## config.mk

```make
export PLATFORM = asap7
export DESIGN_NAME = dpram_port_arb
export DESIGN_NICKNAME = d
export VERILOG_FILES = /design/src/rtl/dpram_port_arb.sv
export SDC_FILE = /design/constraint.sdc
export NUM_CORES = 1
export LEC_CHECK = 0
export BUFFER_PORTS_ARGS = -buffer_cell BUFx4_ASAP7_75t_R
export CAP_MARGIN = 5
export CORE_MARGIN = 2
export CORE_UTILIZATION = 30
export CORNER = TC
export CTS_CLUSTER_SIZE = 20
export DETAILED_ROUTE_END_ITERATION = 7
export GPL_TIMING_DRIVEN = 0
export PLACE_DENSITY = 0.69
export RECOVER_POWER = 25
export SYNTH_ARGS = -nofsm -noshare
export SYNTH_HDL_FRONTEND = slang
export SYNTH_SLANG_ARGS = --single-unit
```

## constraint.sdc

```tcl
# times in ps, capacitances in fF
create_clock -name clk -period 370 [get_ports clk]
set_input_delay 18.5 -clock clk [delete_from_list [all_inputs] [get_ports clk]]
set_output_delay 18.5 -clock clk [all_outputs]
set_load 2 [all_outputs]
```

## src/rtl/dpram_port_arb.sv

```systemverilog
// rtl/dpram_port_arb.sv - two-requester round-robin arbiter for one 32-bit dual-port RAM port
module dpram_port_arb #(
    parameter int RAM_DEPTH = 2048,
    parameter bit RR_EN     = 1'b1,
    localparam int AW       = (RAM_DEPTH > 2) ? $clog2(RAM_DEPTH) : 1
) (
    input  logic          clk,
    input  logic          rst_n,

    input  logic          m0_req,
    input  logic          m0_we,
    input  logic [3:0]    m0_wem,
    input  logic [AW-1:0] m0_addr,
    input  logic [31:0]   m0_wdata,
    output logic          m0_gnt,
    output logic          m0_rvalid,
    output logic [31:0]   m0_rdata,
    input  logic          m0_rready,

    input  logic          m1_req,
    input  logic          m1_we,
    input  logic [3:0]    m1_wem,
    input  logic [AW-1:0] m1_addr,
    input  logic [31:0]   m1_wdata,
    output logic          m1_gnt,
    output logic          m1_rvalid,
    output logic [31:0]   m1_rdata,
    input  logic          m1_rready,

    output logic          ram_en,
    output logic          ram_we,
    output logic [3:0]    ram_wem,
    output logic [AW-1:0] ram_addr,
    output logic [31:0]   ram_din,
    input  logic [31:0]   ram_dout
);

    typedef enum logic [1:0] {
        ST_IDLE = 2'd0,
        ST_RD   = 2'd1,
        ST_RSP  = 2'd2
    } state_t;

    state_t      state_q, state_d;
    logic        owner_q, owner_d;        // 0 = m0, 1 = m1
    logic        last_gnt_q, last_gnt_d;  // requester granted most recently
    logic [31:0] rdata_q, rdata_d;
    logic [1:0]  rvalid_q, rvalid_d;      // bit 0 -> m0, bit 1 -> m1

    logic        owner_rready;
    logic        window;
    logic        pick_m1;
    logic        gnt_any;
    logic        sel_we;
    logic [3:0]  sel_wem;

    // Grant window and winner selection; the loser of a tie is the one granted last time
    always_comb begin
        owner_rready = owner_q ? m1_rready : m0_rready;
        window       = (state_q == ST_IDLE) || ((state_q == ST_RSP) && owner_rready);
        if (m0_req && m1_req) begin
            pick_m1 = RR_EN ? (last_gnt_q == 1'b0) : 1'b0;
        end else begin
            pick_m1 = m1_req;
        end
        gnt_any = window && (m0_req || m1_req);
        sel_we  = pick_m1 ? m1_we  : m0_we;
        sel_wem = pick_m1 ? m1_wem : m0_wem;
    end

    // RAM port drive: enables are forced low whenever nothing is granted
    always_comb begin
        m0_gnt   = gnt_any && !pick_m1;
        m1_gnt   = gnt_any && pick_m1;
        ram_en   = gnt_any;
        ram_we   = gnt_any && sel_we;
        ram_wem  = (gnt_any && sel_we) ? sel_wem : 4'h0;
        ram_addr = pick_m1 ? m1_addr  : m0_addr;
        ram_din  = pick_m1 ? m1_wdata : m0_wdata;
    end

    // Next-state: reads walk IDLE/RSP -> RD -> RSP, writes never leave the grant window
    always_comb begin
        state_d    = state_q;
        owner_d    = owner_q;
        last_gnt_d = last_gnt_q;
        rdata_d    = rdata_q;
        rvalid_d   = rvalid_q;

        if (gnt_any) begin
            last_gnt_d = pick_m1;
        end

        case (state_q)
            ST_IDLE: begin
                if (gnt_any && !sel_we) begin
                    owner_d = pick_m1;
                    state_d = ST_RD;
                end
            end
            ST_RD: begin
                rdata_d  = ram_dout;
                rvalid_d = owner_q ? 2'b10 : 2'b01;
                state_d  = ST_RSP;
            end
            ST_RSP: begin
                if (owner_rready) begin
                    rvalid_d = 2'b00;
                    if (gnt_any && !sel_we) begin
                        owner_d = pick_m1;
                        state_d = ST_RD;
                    end else begin
                        state_d = ST_IDLE;
                    end
                end
            end
            default: begin
                rvalid_d = 2'b00;
                state_d  = ST_IDLE;
            end
        endcase
    end

    // State and response registers; reset drops any outstanding response
    always_ff @(posedge clk or negedge rst_n) begin
        if (!rst_n) begin
            state_q    <= ST_IDLE;
            owner_q    <= 1'b0;
            last_gnt_q <= 1'b1;
            rdata_q    <= 32'h0;
            rvalid_q   <= 2'b00;
        end else begin
            state_q    <= state_d;
            owner_q    <= owner_d;
            last_gnt_q <= last_gnt_d;
            rdata_q    <= rdata_d;
            rvalid_q   <= rvalid_d;
        end
    end

    assign m0_rvalid = rvalid_q[0];
    assign m1_rvalid = rvalid_q[1];
    assign m0_rdata  = rdata_q;
    assign m1_rdata  = rdata_q;

endmodule

```

* Yosys cells after proc, flatten, opt, wreduce, memory -nomap -nowiden
Index checks and enable logic that the tools add are counted.
** Storage, ports and cells
- Input bits :: 134
- Register bits :: 38
- Output and inout port bits :: 117
** Cells by class
- Reductions and logical operators :: 16
- Bitwise gates (word level) :: 2
- Eq/ne operators :: 4
- Muxes and demuxes :: 17
** Operator list (number)
- 2-to-1 mux 32 bit :: 1
- one-hot mux 2 bit (3 select lines) :: 2
- 2-to-1 mux 11 bit :: 1
- 2-to-1 mux 2 bit :: 4
- 2-to-1 mux 4 bit :: 2
- logical AND 1 bit :: 7
- 2-to-1 mux 1 bit :: 6
- AND reduction 2 bit :: 3
- equality test 2 x 1 -> 1 bit, second input constant :: 1
- equality test 2 bit, second input constant :: 1
- zero test 1 bit :: 2
- zero test 2 bit :: 1
- logical OR 1 bit :: 2
- inequality test 2 x 1 -> 1 bit, second input constant :: 1
- inequality test 2 bit, second input constant :: 1
- NOT 1 bit :: 2
- one-hot mux 1 bit (2 select lines) :: 1
- nonzero test 2 bit :: 1

* Longest topological paths before layout
Gate-level depths: netlist of the first run.
- Depth after elaboration :: 8
- Depth in mapped cells :: 6
- Mapped depth without buffers :: 4

* Worst setup path before layout of the first run
Ideal clock, no wire load.
- Path kind :: register to output
- From :: register last_gnt_q
- To :: output port ram_din[22]
- Setup slack :: 145.2 ps
- Cell stages (with the launch flop) :: 6
- Data arrival time :: 206.3 ps
- Cells stage by stage :: DFFASRHQNx1 > OA21x2 > BUFx2 > BUFx3 > AND2x2 > AO21x1
** Between the ends
- Word-level cells in the longest chain between the ends :: 3
** Ends and longest elaborated chain
- from (decl) :: RTL line 46 : logic last_gnt_q, last_gnt_d;
- from (signal assigned) :: RTL line 135 : last_gnt_q <= last_gnt_d;
- NOT 1 bit :: RTL line 62 : pick_m1 = RR_EN ? (last_gnt_q == 1'b0) : 1'b0;
- 2-to-1 mux 1 bit :: RTL line 61 : if (m0_req && m1_req) begin
- 2-to-1 mux 32 bit :: RTL line 79 : ram_din = pick_m1 ? m1_wdata : m0_wdata;
- to (decl) :: RTL line 34 : output logic [31:0] ram_din,
Every way passes these cells.

* Worst setup path after layout of the first run
- From :: register last_gnt_q
- To :: output port ram_din[30]
The elaborated chain is that of the path after synthesis.

==> results of run 1 <==
[power by group through the flow]
stage | sequential (W) | combinational (W) | clock, W
2_1_floorplan | 0.000237 | 0.000354 | 0
3_3_place_gp | 0.000241 | 0.000651 | 0
3_5_place_dp | 0.000242 | 0.000655 | 0
4_1_cts | 0.000239 | 0.000664 | 0.0000711
5_1_grt | 0.000242 | 0.000689 | 0.0000749
6_report | 0.000238 | 0.000656 | 0.0000693
[cell type report]
class	instances	area share, %
buffer	51	5.61
tie	38	2.38
sequential	38	20.6
clock buffer	7	0.939
clock inverter	1	0.104
tap	80	3.34
timing repair buffer	286	40.3
multi-input combinational	187	24.2
inverter	41	2.57
[final timing paths]
check,startpoint,end
setup / recovery,last_gnt_q,ram_din[30]
hold / removal,rst_n,last_gnt_q
setup reg to reg,state_q[0],m0_rdata[8]
hold reg to reg,last_gnt_q,last_gnt_q
max in group asynchronous,rst_n,m0_rdata[9]
min in group clk,ram_dout[18],m0_rdata[18]
[sequential cells by signal, indices dropped and copies added (netlist names)]
register and count:
rvalid_q 2, state_q 2, m0_rdata 32, owner_q 1, last_gnt_q 1
[per-layer routing]
metal | vias up | part of all wire (%) | global-route usage [%]
M7 | - | 0 | 0
M3 | 374 | 38 | 13.1
M5 | 0 | 6.8 | 2.83
M1 | 1589 | - | -
M2 | 1939 | 31 | 13.0
M4 | 105 | 25 | 9.95
M6 | 0 | 0 | 0
[what timing repair did]
item,4_1_cts,5_1_grt
endpoints found under the hold margin,70,0
gates resized for setup,0,0
hold buffers,36,0
[placed cells by master (no fill, tap or decap), drive strengths merged]
cell type,synthesis,layout
NOR2,34,34
OAI21,4,4
BUF,51,344
AO21,78,78
NAND2,1,1
OR2,1,1
AND2,56,56
OR3,1,1
INV,41,42
NOR3,1,1
OR4,1,1
OA211,7,7
AO32,2,2
DFFASRHQN,38,38
OA21,1,1
TIEHI,1,38
[worst reg2reg max path, delay by kind of cell (launching register included)]
kind / cells / stage delay, ps
buffers and inverters: 3 / 83
flip-flops: 1 / 83
AND/OR/NAND/NOR: 2 / 41
AO/OA/AOI/OAI: 1 / 19
[per-stage QoR]
step	instances	area [sq um]	total power, W	util [%]	setup slack (ps)
3_3_place_gp	685	66.5	0.000892	55.9	110
6_report	729	69.9	0.000964	58.7	45.5
2_1_floorplan	355	38.7	0.000592	-	145
5_1_grt	729	69.9	0.00101	58.7	34.1
3_5_place_dp	685	66.5	0.000897	55.9	108
4_1_cts	729	69.9	0.000974	58.7	44.6
[cell families (layout without fill, tap and decap cells)]
group                  Yosys count  in the layout  synth area share, %
other                            1             38                0.118
buffers and inverters           92            386                 15.4
DFF                             38             38                 38.9
AOI/OAI and AO/OA               92             92                 22.8
and+or+nand+nor                 95             95                 22.8
==> results.cfg, run 1 <==
[critical_path]
slowest_stage = DFFASRHQNx1
worst_ep_required_time_ps = 352
cp_data_arrival_time_ps = 306
critical_path_cell_count = 6
critPathTopFamily = buffers and inverters
worstSetupPathType = flip-flop to primary output
cpPeakStageDelay_ps = 76
worstPathCellList = OA21x2, BUFx2, BUFx3, AND2x2, AO21x1, BUFx4
worst_setup_path_start_kind = flip-flop
path_max_fanout = 10
crit_buf_inv = 3
reg2reg_slack_ps = 127
reg2regPathDepth = 6
endpoint_kind = primary output

[placed_design]
dp_hpwl_um = 1330
port_buffers = 250
globalplace.congestion = 0.573

[clock_tree]
clock-sinks = 38
cts_buffer_depth = 2
cts_buffers = 5
clk_latency_ps = 55
cts_tree = done
htreeDepth = 2
cts_setup_buffers = 0
clkTransAtPathRegs_ps = 21
cts_root_buffer = BUFx4

[sta]
holdWs_ps = 4.63
slew_viol_final = 0
fin_crit_sh_pct = 87.7
tns_ps = 0
final-setup-viol-count = 0
slew-limit-headroom_pct = 47.7
period_minus_slack_ps = 325
tightest_slew_ps = 167
fin_worst_skew_ps = 2.43
fmax_mhz = 3080
hold_viol_final = 0
rsz0062_at_grt = no

[power]
swShare_pct = 36.7
p_clk_share_pct = 7.2
ir_worst_vdd_v = 0.00665
leakagePower_nw = 60.7
p_seq_share_pct = 24.7
pwr-share-comb_pct = 68.1
p_sw_w = 0.000353
p_per_area_nw_per_um2 = 13800
intPower_w = 0.000611

[finish]
area_growth_pct = 88.6
fill_cells = 641
seqCellArea_sq_um = 14.4
final_nets = 782
n_antenna_cell = 0
layout-drive-gt1-share_pct = 63.3
multiInputGateArea_sq_um = 16.9

[synth]
yosysSeqAreaShare_pct = 38.9
postSynth.asyncResetShare_pct = 100
syn_inst = 318
avgSynthCellArea_sq_um = 0.117
synth_area_leader_cell = DFFASRHQNx1
ys_top_cells_by_count = 78 x AO21x1, 56 x AND2x2, 45 x BUFx2, 41 x INVx1, 38 x DFFASRHQNx1
synthMostInstantiatedCell = AO21x1
ys_ff_latch = 38
ys.flop_type = DFFASRHQNx1
synth_cell_types = 19
syn_area_sq_um = 37.1
yosys-top-cells-area = DFFASRHQNx1 39%, AO21x1 18%, AND2x2 13%, BUFx2 8.9%, NOR2x1 7.8%
yosysWarnings = 1
yosysTopAreaCellShare_pct = 38.9

[run]
maxCapViolations = 0

[detailed_routing]
vias_per_cell = 5.50
m3RoutedLength_um = 575
wl_m2_um = 466
num_vias = 4007
wl_m4_um = 372
drt_iter0_markers = 40
postRouteAntennaNets = 0
wl_per_cell_um = 2.08
drc = 0
firstDrtPassIters = 4
wl_um = 1520

[hold_path]
min_path_type = input port to asynchronous set/reset pin

[run_status]
outcome = finished clean

[floorplan]
die_height_um = 15.1
initial_utilization_pct = 31.2
die_area_sq_um = 228
boundaryPins = 251
core_sq_um = 119
die_w_um = 15.1
std_cell_rows = 40

[global_routing]
track_usage_pct = 7.75
grt_max_degree = 38
grt_pass1_vias = 4103
grt_pass1_wl_um = 2260
gr-total-overflow = 0
Power figures use the tool's default switching activity.
==> run 2, diff against run 1 <==
--- a/config.mk
+++ b/config.mk
@@ -7,13 +7,12 @@
 export LEC_CHECK = 0
 export BUFFER_PORTS_ARGS = -buffer_cell BUFx4_ASAP7_75t_R
 export CAP_MARGIN = 5
-export CORE_MARGIN = 2
 export CORE_UTILIZATION = 30
 export CORNER = TC
 export CTS_CLUSTER_SIZE = 20
 export DETAILED_ROUTE_END_ITERATION = 7
 export GPL_TIMING_DRIVEN = 0
-export PLACE_DENSITY = 0.69
+export PLACE_DENSITY = 0.71
 export RECOVER_POWER = 25
 export SYNTH_ARGS = -nofsm -noshare
 export SYNTH_HDL_FRONTEND = slang
==> constraint.sdc (replaced) <==
# times in ps, capacitances in fF
create_clock -name clk -period 290 [get_ports clk]
set_input_delay 14.5 -clock clk [delete_from_list [all_inputs] [get_ports clk]]
set_output_delay 14.5 -clock clk [all_outputs]
set_load 2 [all_outputs]
==> results.cfg, run 2 (same netlist as run 1, synthesis figures left out) <==
[detailed_routing]
firstDrtPassIters = 2
wl_m4_um = 230
wl_um = 1280
num_vias = 4018
postRouteAntennaNets = 0
drc = 0
wl_per_cell_um = 1.71
vias_per_cell = 5.36
m3RoutedLength_um = 536
wl_m2_um = 446
drt_iter0_markers = 26

[sta]
tns_ps = 0
slew_viol_final = 0
fmax_mhz = 3490
fin_worst_skew_ps = 3.40
fin_crit_sh_pct = 98.9
holdWs_ps = 2.28
rsz0062_at_grt = yes
hold_viol_final = 0
tightest_slew_ps = 164
slew-limit-headroom_pct = 48.6
period_minus_slack_ps = 287
final-setup-viol-count = 0

[floorplan]
die_w_um = 13.1
initial_utilization_pct = 31.0
std_cell_rows = 40
die_area_sq_um = 172
boundaryPins = 251
die_height_um = 13.1
core_sq_um = 120

[finish]
final_nets = 802
area_growth_pct = 97.8
final_util_pct = 61.3
final_common_cell = BUFx4
layout-drive-gt1-share_pct = 64.7
final_cell_mix = 238 x BUFx4, 80 x BUFx2, 77 x AO21x1, 56 x AND2x2, 41 x INVx1
n_antenna_cell = 0
largest_reg_flops = 32
stdcell_count = 749
fill_cells = 644

[critical_path]
path_max_fanout = 6
endpoint_kind = primary output
crit_start = last_gnt_q
r2r-start = state_q[0]
reg2reg_to = m0_rdata[10]
cp_common_cell = OA211x2
slowest_stage = DFFASRHQNx1
crit_path_end = ram_wem[2]
worstSetupPathType = flip-flop to primary output
reg2regPathDepth = 6
worstPathCellList = BUFx3, OA211x2, AO21x2, OA211x2, BUFx6f
cp_data_arrival_time_ps = 272
cpPeakStageDelay_ps = 64
worst_ep_required_time_ps = 276
reg2reg_slack_ps = 46
worst_setup_path_start_kind = flip-flop

[clock_tree]
cts_root_buffer = BUFx4
htreeDepth = 2
cts_buffers = 5
clkTransAtPathRegs_ps = 23
cts_buffer_depth = 2
clock-sinks = 38
clk_latency_ps = 55
cts_tree = done

[power]
p_per_area_nw_per_um2 = 17600
leakagePower_nw = 66.0
total_power_w = 0.00129
ir_worst_vdd_v = 0.00879

[global_routing]
grt_max_degree = 38
grt_pass1_vias = 4105
gr-total-overflow = 0
track_usage_pct = 8.93
grt_pass1_wl_um = 2040

[run]
maxCapViolations = 0

[placed_design]
dp_hpwl_um = 1060
post-place-cells = 685
globalplace.congestion = 0.570
port_buffers = 250

[hold_path]
min_from = ram_dout[18]
min_path_type = input port to flip-flop

[run_status]
outcome = finished clean
run 2: cell count changes in the layout (fill, tap and decap cells not counted):
cell	change
NAND2x1	-1
BUFx10	+2
NAND2x2	+1
BUFx4	-17
AO21x2	+1
BUFx4f	+14
BUFx12f	+4
AO21x1	-1
BUFx2	-3
BUFx6f	+8
BUFx3	+12
run 2: stage by stage:
stage / setup slack [ps] / instance area [sq um]
6_report: 3.23 / 73.3
5_1_grt: -5.46 / 73.3
4_1_cts: -3.51 / 71.9
3_5_place_dp: 33.0 / 66.5
3_3_place_gp: 34.5 / 66.5
2_1_floorplan: 69.2 / 38.7
run 2: power breakdown:
part	leakage [nW]	internal, W	total, W	switching (W)
Sequential	6.40	0.000250	0.000301	0.0000510
Combinational	58.3	0.000524	0.000877	0.000353
Clock	1.29	0.0000613	0.000113	0.0000514
Total	66.0	0.000836	0.00129	0.000456
run 2: worst max-delay path, delay by kind of cell, from the launching register on:
family          cells  cell delay, ps
buf+inv             2              45
flops               1              64
compound gates      3             106
run 2: worst min path at each step:
stage | cells past startpoint | endpoint | slack (ps)
after floorplan | 0 | last_gnt_q | -12
after global placement | 1 | m0_rdata[17] | 36
after detailed placement | 1 | m0_rdata[17] | 35
after CTS | 3 | m0_rdata[14] | 0.2
after global routing | 3 | m0_rdata[19] | 0.2
final | 3 | m0_rdata[18] | 2
run 2: cell type report:
cell class	count	area, sq um	share of cell area, %
clock buffer	7	0.919	1.25
clock inverter	1	0.0729	0.0994
tie	38	1.66	2.27
buffer	50	4.72	6.44
multi-input combinational	187	17.0	23.2
tap	80	2.33	3.18
inverter	41	1.79	2.45
timing repair buffer	307	30.4	41.5
sequential	38	14.4	19.6
run 2: what timing repair did:
action / in CTS / in global routing
setup buffers: 9 / 2
hold endpoints to repair: 70 / 7
endpoints found under the setup margin: 33 / 49
hold buffers: 37 / 7
gates cloned: 1 / 1
resized for setup: 37 / 15
pin swaps: 7 / 7
run 2: per-layer routing:
| layer | up-vias | track usage [%] | part of all wire (%) |
|---|---|---|---|
| M7 | - | 0 | 0 |
| M6 | 0 | 0 | 0 |
| M5 | 0 | 3.03 | 5.5 |
| M4 | 96 | 7.80 | 18 |
| M3 | 337 | 15.7 | 42 |
| M2 | 1956 | 17.9 | 35 |
| M1 | 1629 | - | - |
==> run 3, diff against run 2 <==
--- a/config.mk
+++ b/config.mk
@@ -7,12 +7,13 @@
 export LEC_CHECK = 0
 export BUFFER_PORTS_ARGS = -buffer_cell BUFx4_ASAP7_75t_R
 export CAP_MARGIN = 5
+export CORE_ASPECT_RATIO = 0.6
 export CORE_UTILIZATION = 30
 export CORNER = TC
 export CTS_CLUSTER_SIZE = 20
 export DETAILED_ROUTE_END_ITERATION = 7
 export GPL_TIMING_DRIVEN = 0
-export PLACE_DENSITY = 0.71
+export PLACE_DENSITY = 0.67
 export RECOVER_POWER = 25
 export SYNTH_ARGS = -nofsm -noshare
 export SYNTH_HDL_FRONTEND = slang
==> results.cfg, run 3 (same netlist as run 1, synthesis figures left out) <==
[floorplan]
initial_utilization_pct = 30.9
core_sq_um = 120
boundaryPins = 251
die_area_sq_um = 173
die_height_um = 10.6
std_cell_rows = 31
die_w_um = 16.3

[finish]
n_antenna_cell = 0
fill_cells = 640
multiInputGateArea_sq_um = 17.4
final_cell_mix = 237 x BUFx4, 99 x BUFx2, 77 x AO21x1, 47 x AND2x2, 41 x INVx1
seqCellArea_sq_um = 14.4
layout-drive-gt1-share_pct = 65.4
final_nets = 818
largest_reg_flops = 32
area_growth_pct = 99.0
stdcell_count = 747
final_util_pct = 61.6
final_common_cell = BUFx4

[critical_path]
cp_common_cell = BUFx6f
slowest_stage = DFFASRHQNx1
crit_buf_inv = 3
critical_path_cell_count = 6
worst_setup_path_start_kind = flip-flop
worstPathCellList = OA21x2, BUFx6f, BUFx6f, AND2x2, AO21x1, BUFx4f
r2r-start = state_q[0]
reg2reg_to = m0_rdata[15]
path_max_fanout = 8
worstSetupPathType = flip-flop to primary output
cp_data_arrival_time_ps = 279
crit_path_end = ram_din[24]
cpPeakStageDelay_ps = 75
reg2reg_slack_ps = 52
critPathTopFamily = flip-flops
crit_start = last_gnt_q
endpoint_kind = primary output
worst_ep_required_time_ps = 276
reg2regPathDepth = 6

[hold_path]
min_path_type = input port to flip-flop
hold-path-cell-count = 3

[global_routing]
grt_pass1_wl_um = 2010
grt_pass1_vias = 4174
track_usage_pct = 9.05
gr-total-overflow = 0
grt_max_degree = 38

[placed_design]
port_buffers = 250
post-place-cells = 667
dp_hpwl_um = 1090
globalplace.congestion = 0.610

[sta]
final-setup-viol-count = 14
holdWs_ps = 1.97
tightest_slew_ps = 169
worst_slack_ps = -3.90
fin_crit_sh_pct = 101
slew_viol_final = 0
period_minus_slack_ps = 294
rsz0062_at_grt = yes
hold_viol_final = 0
fin_worst_skew_ps = 3.51
slew-limit-headroom_pct = 47.3
fmax_mhz = 3400

[detailed_routing]
firstDrtPassIters = 3
postRouteAntennaNets = 0
wl_per_cell_um = 1.78
wl_um = 1330
drt_iter0_markers = 53
num_vias = 4120
vias_per_cell = 5.52
drc = 0

[clock_tree]
cts_tree = done
cts_buffer_depth = 2
cts_root_buffer = BUFx4
clk_latency_ps = 56
clkTransAtPathRegs_ps = 23
clock-sinks = 38
htreeDepth = 2
cts_buffers = 5

[power]
p_per_area_nw_per_um2 = 17500
ir_worst_vdd_v = 0.00454
leakagePower_nw = 66.9

[run]
maxCapViolations = 0

[run_status]
violations = negative setup slack
outcome = complete, but fails checks
run 3: cell count changes in the layout (fill, tap and decap cells not counted), sizes merged:
cell / delta
BUF: +17
INV: -1
run 3: cell type report:
class	instances	share of cell area [%]
plain buffers	50	5.53
clock buffers	8	1.30
inverters	41	2.43
multi-input cells	187	23.6
flip-flops and latches	38	19.5
well taps	62	2.45
tie cells	38	2.25
repair buffers	323	42.9
run 3: stage by stage:
stage / TNS (ps) / total power (W) / worst slack (ps) / instance area [sq um]
floorplan: 0 / 0.000755 / 69.2 / 38.7
global placement: 0 / 0.00113 / 32.1 / 66.0
detailed placement: 0 / 0.00113 / 32.9 / 66.0
CTS: -98.3 / 0.00129 / -7.11 / 71.8
global route: -336 / 0.00134 / -13.2 / 73.8
finish: -33.4 / 0.00129 / -3.90 / 73.8
run 3: worst min path at each step:
stage                             from            to  slack (ps)
after floorplan                  rst_n    last_gnt_q         -12
after global placement           rst_n  m0_rdata[20]          36
after detailed placement         rst_n  m0_rdata[16]          35
after CTS                 ram_dout[16]  m0_rdata[16]         0.3
after global routing       ram_dout[2]   m0_rdata[2]         0.3
final                      ram_dout[3]   m0_rdata[3]           2
run 3: what timing repair did:
item / 4_1_cts / 5_1_grt
cloned: 1 / 0
resized for setup: 41 / 5
hold buffers: 38 / 20
endpoints found under the setup margin: 50 / 49
endpoints found under the hold margin: 70 / 20
pin swaps: 9 / 5
setup buffers: 12 / 2
run 3: layer usage:
metal,routed length (um),global-route usage (%),vias to the layer above
M7,0,0,-
M6,0,0,0
M5,147,5.30,0
M4,185,6.72,165
M3,545,15.8,318
M2,448,17.3,1976
M1,-,-,1661
run 3: worst register-to-register path: stages (launching register included):
cell         delay, ps
DFFASRHQNx1         77
INVx1               21
AND2x2              24
BUFx3               29
BUFx3               39
NOR2x1              20
AO21x1              24
run 3: power breakdown:
group          internal [W]  leakage [nW]  switching, W
registers          0.000250          6.40     0.0000534
logic              0.000521          59.3      0.000352
clock network     0.0000604          1.21     0.0000510
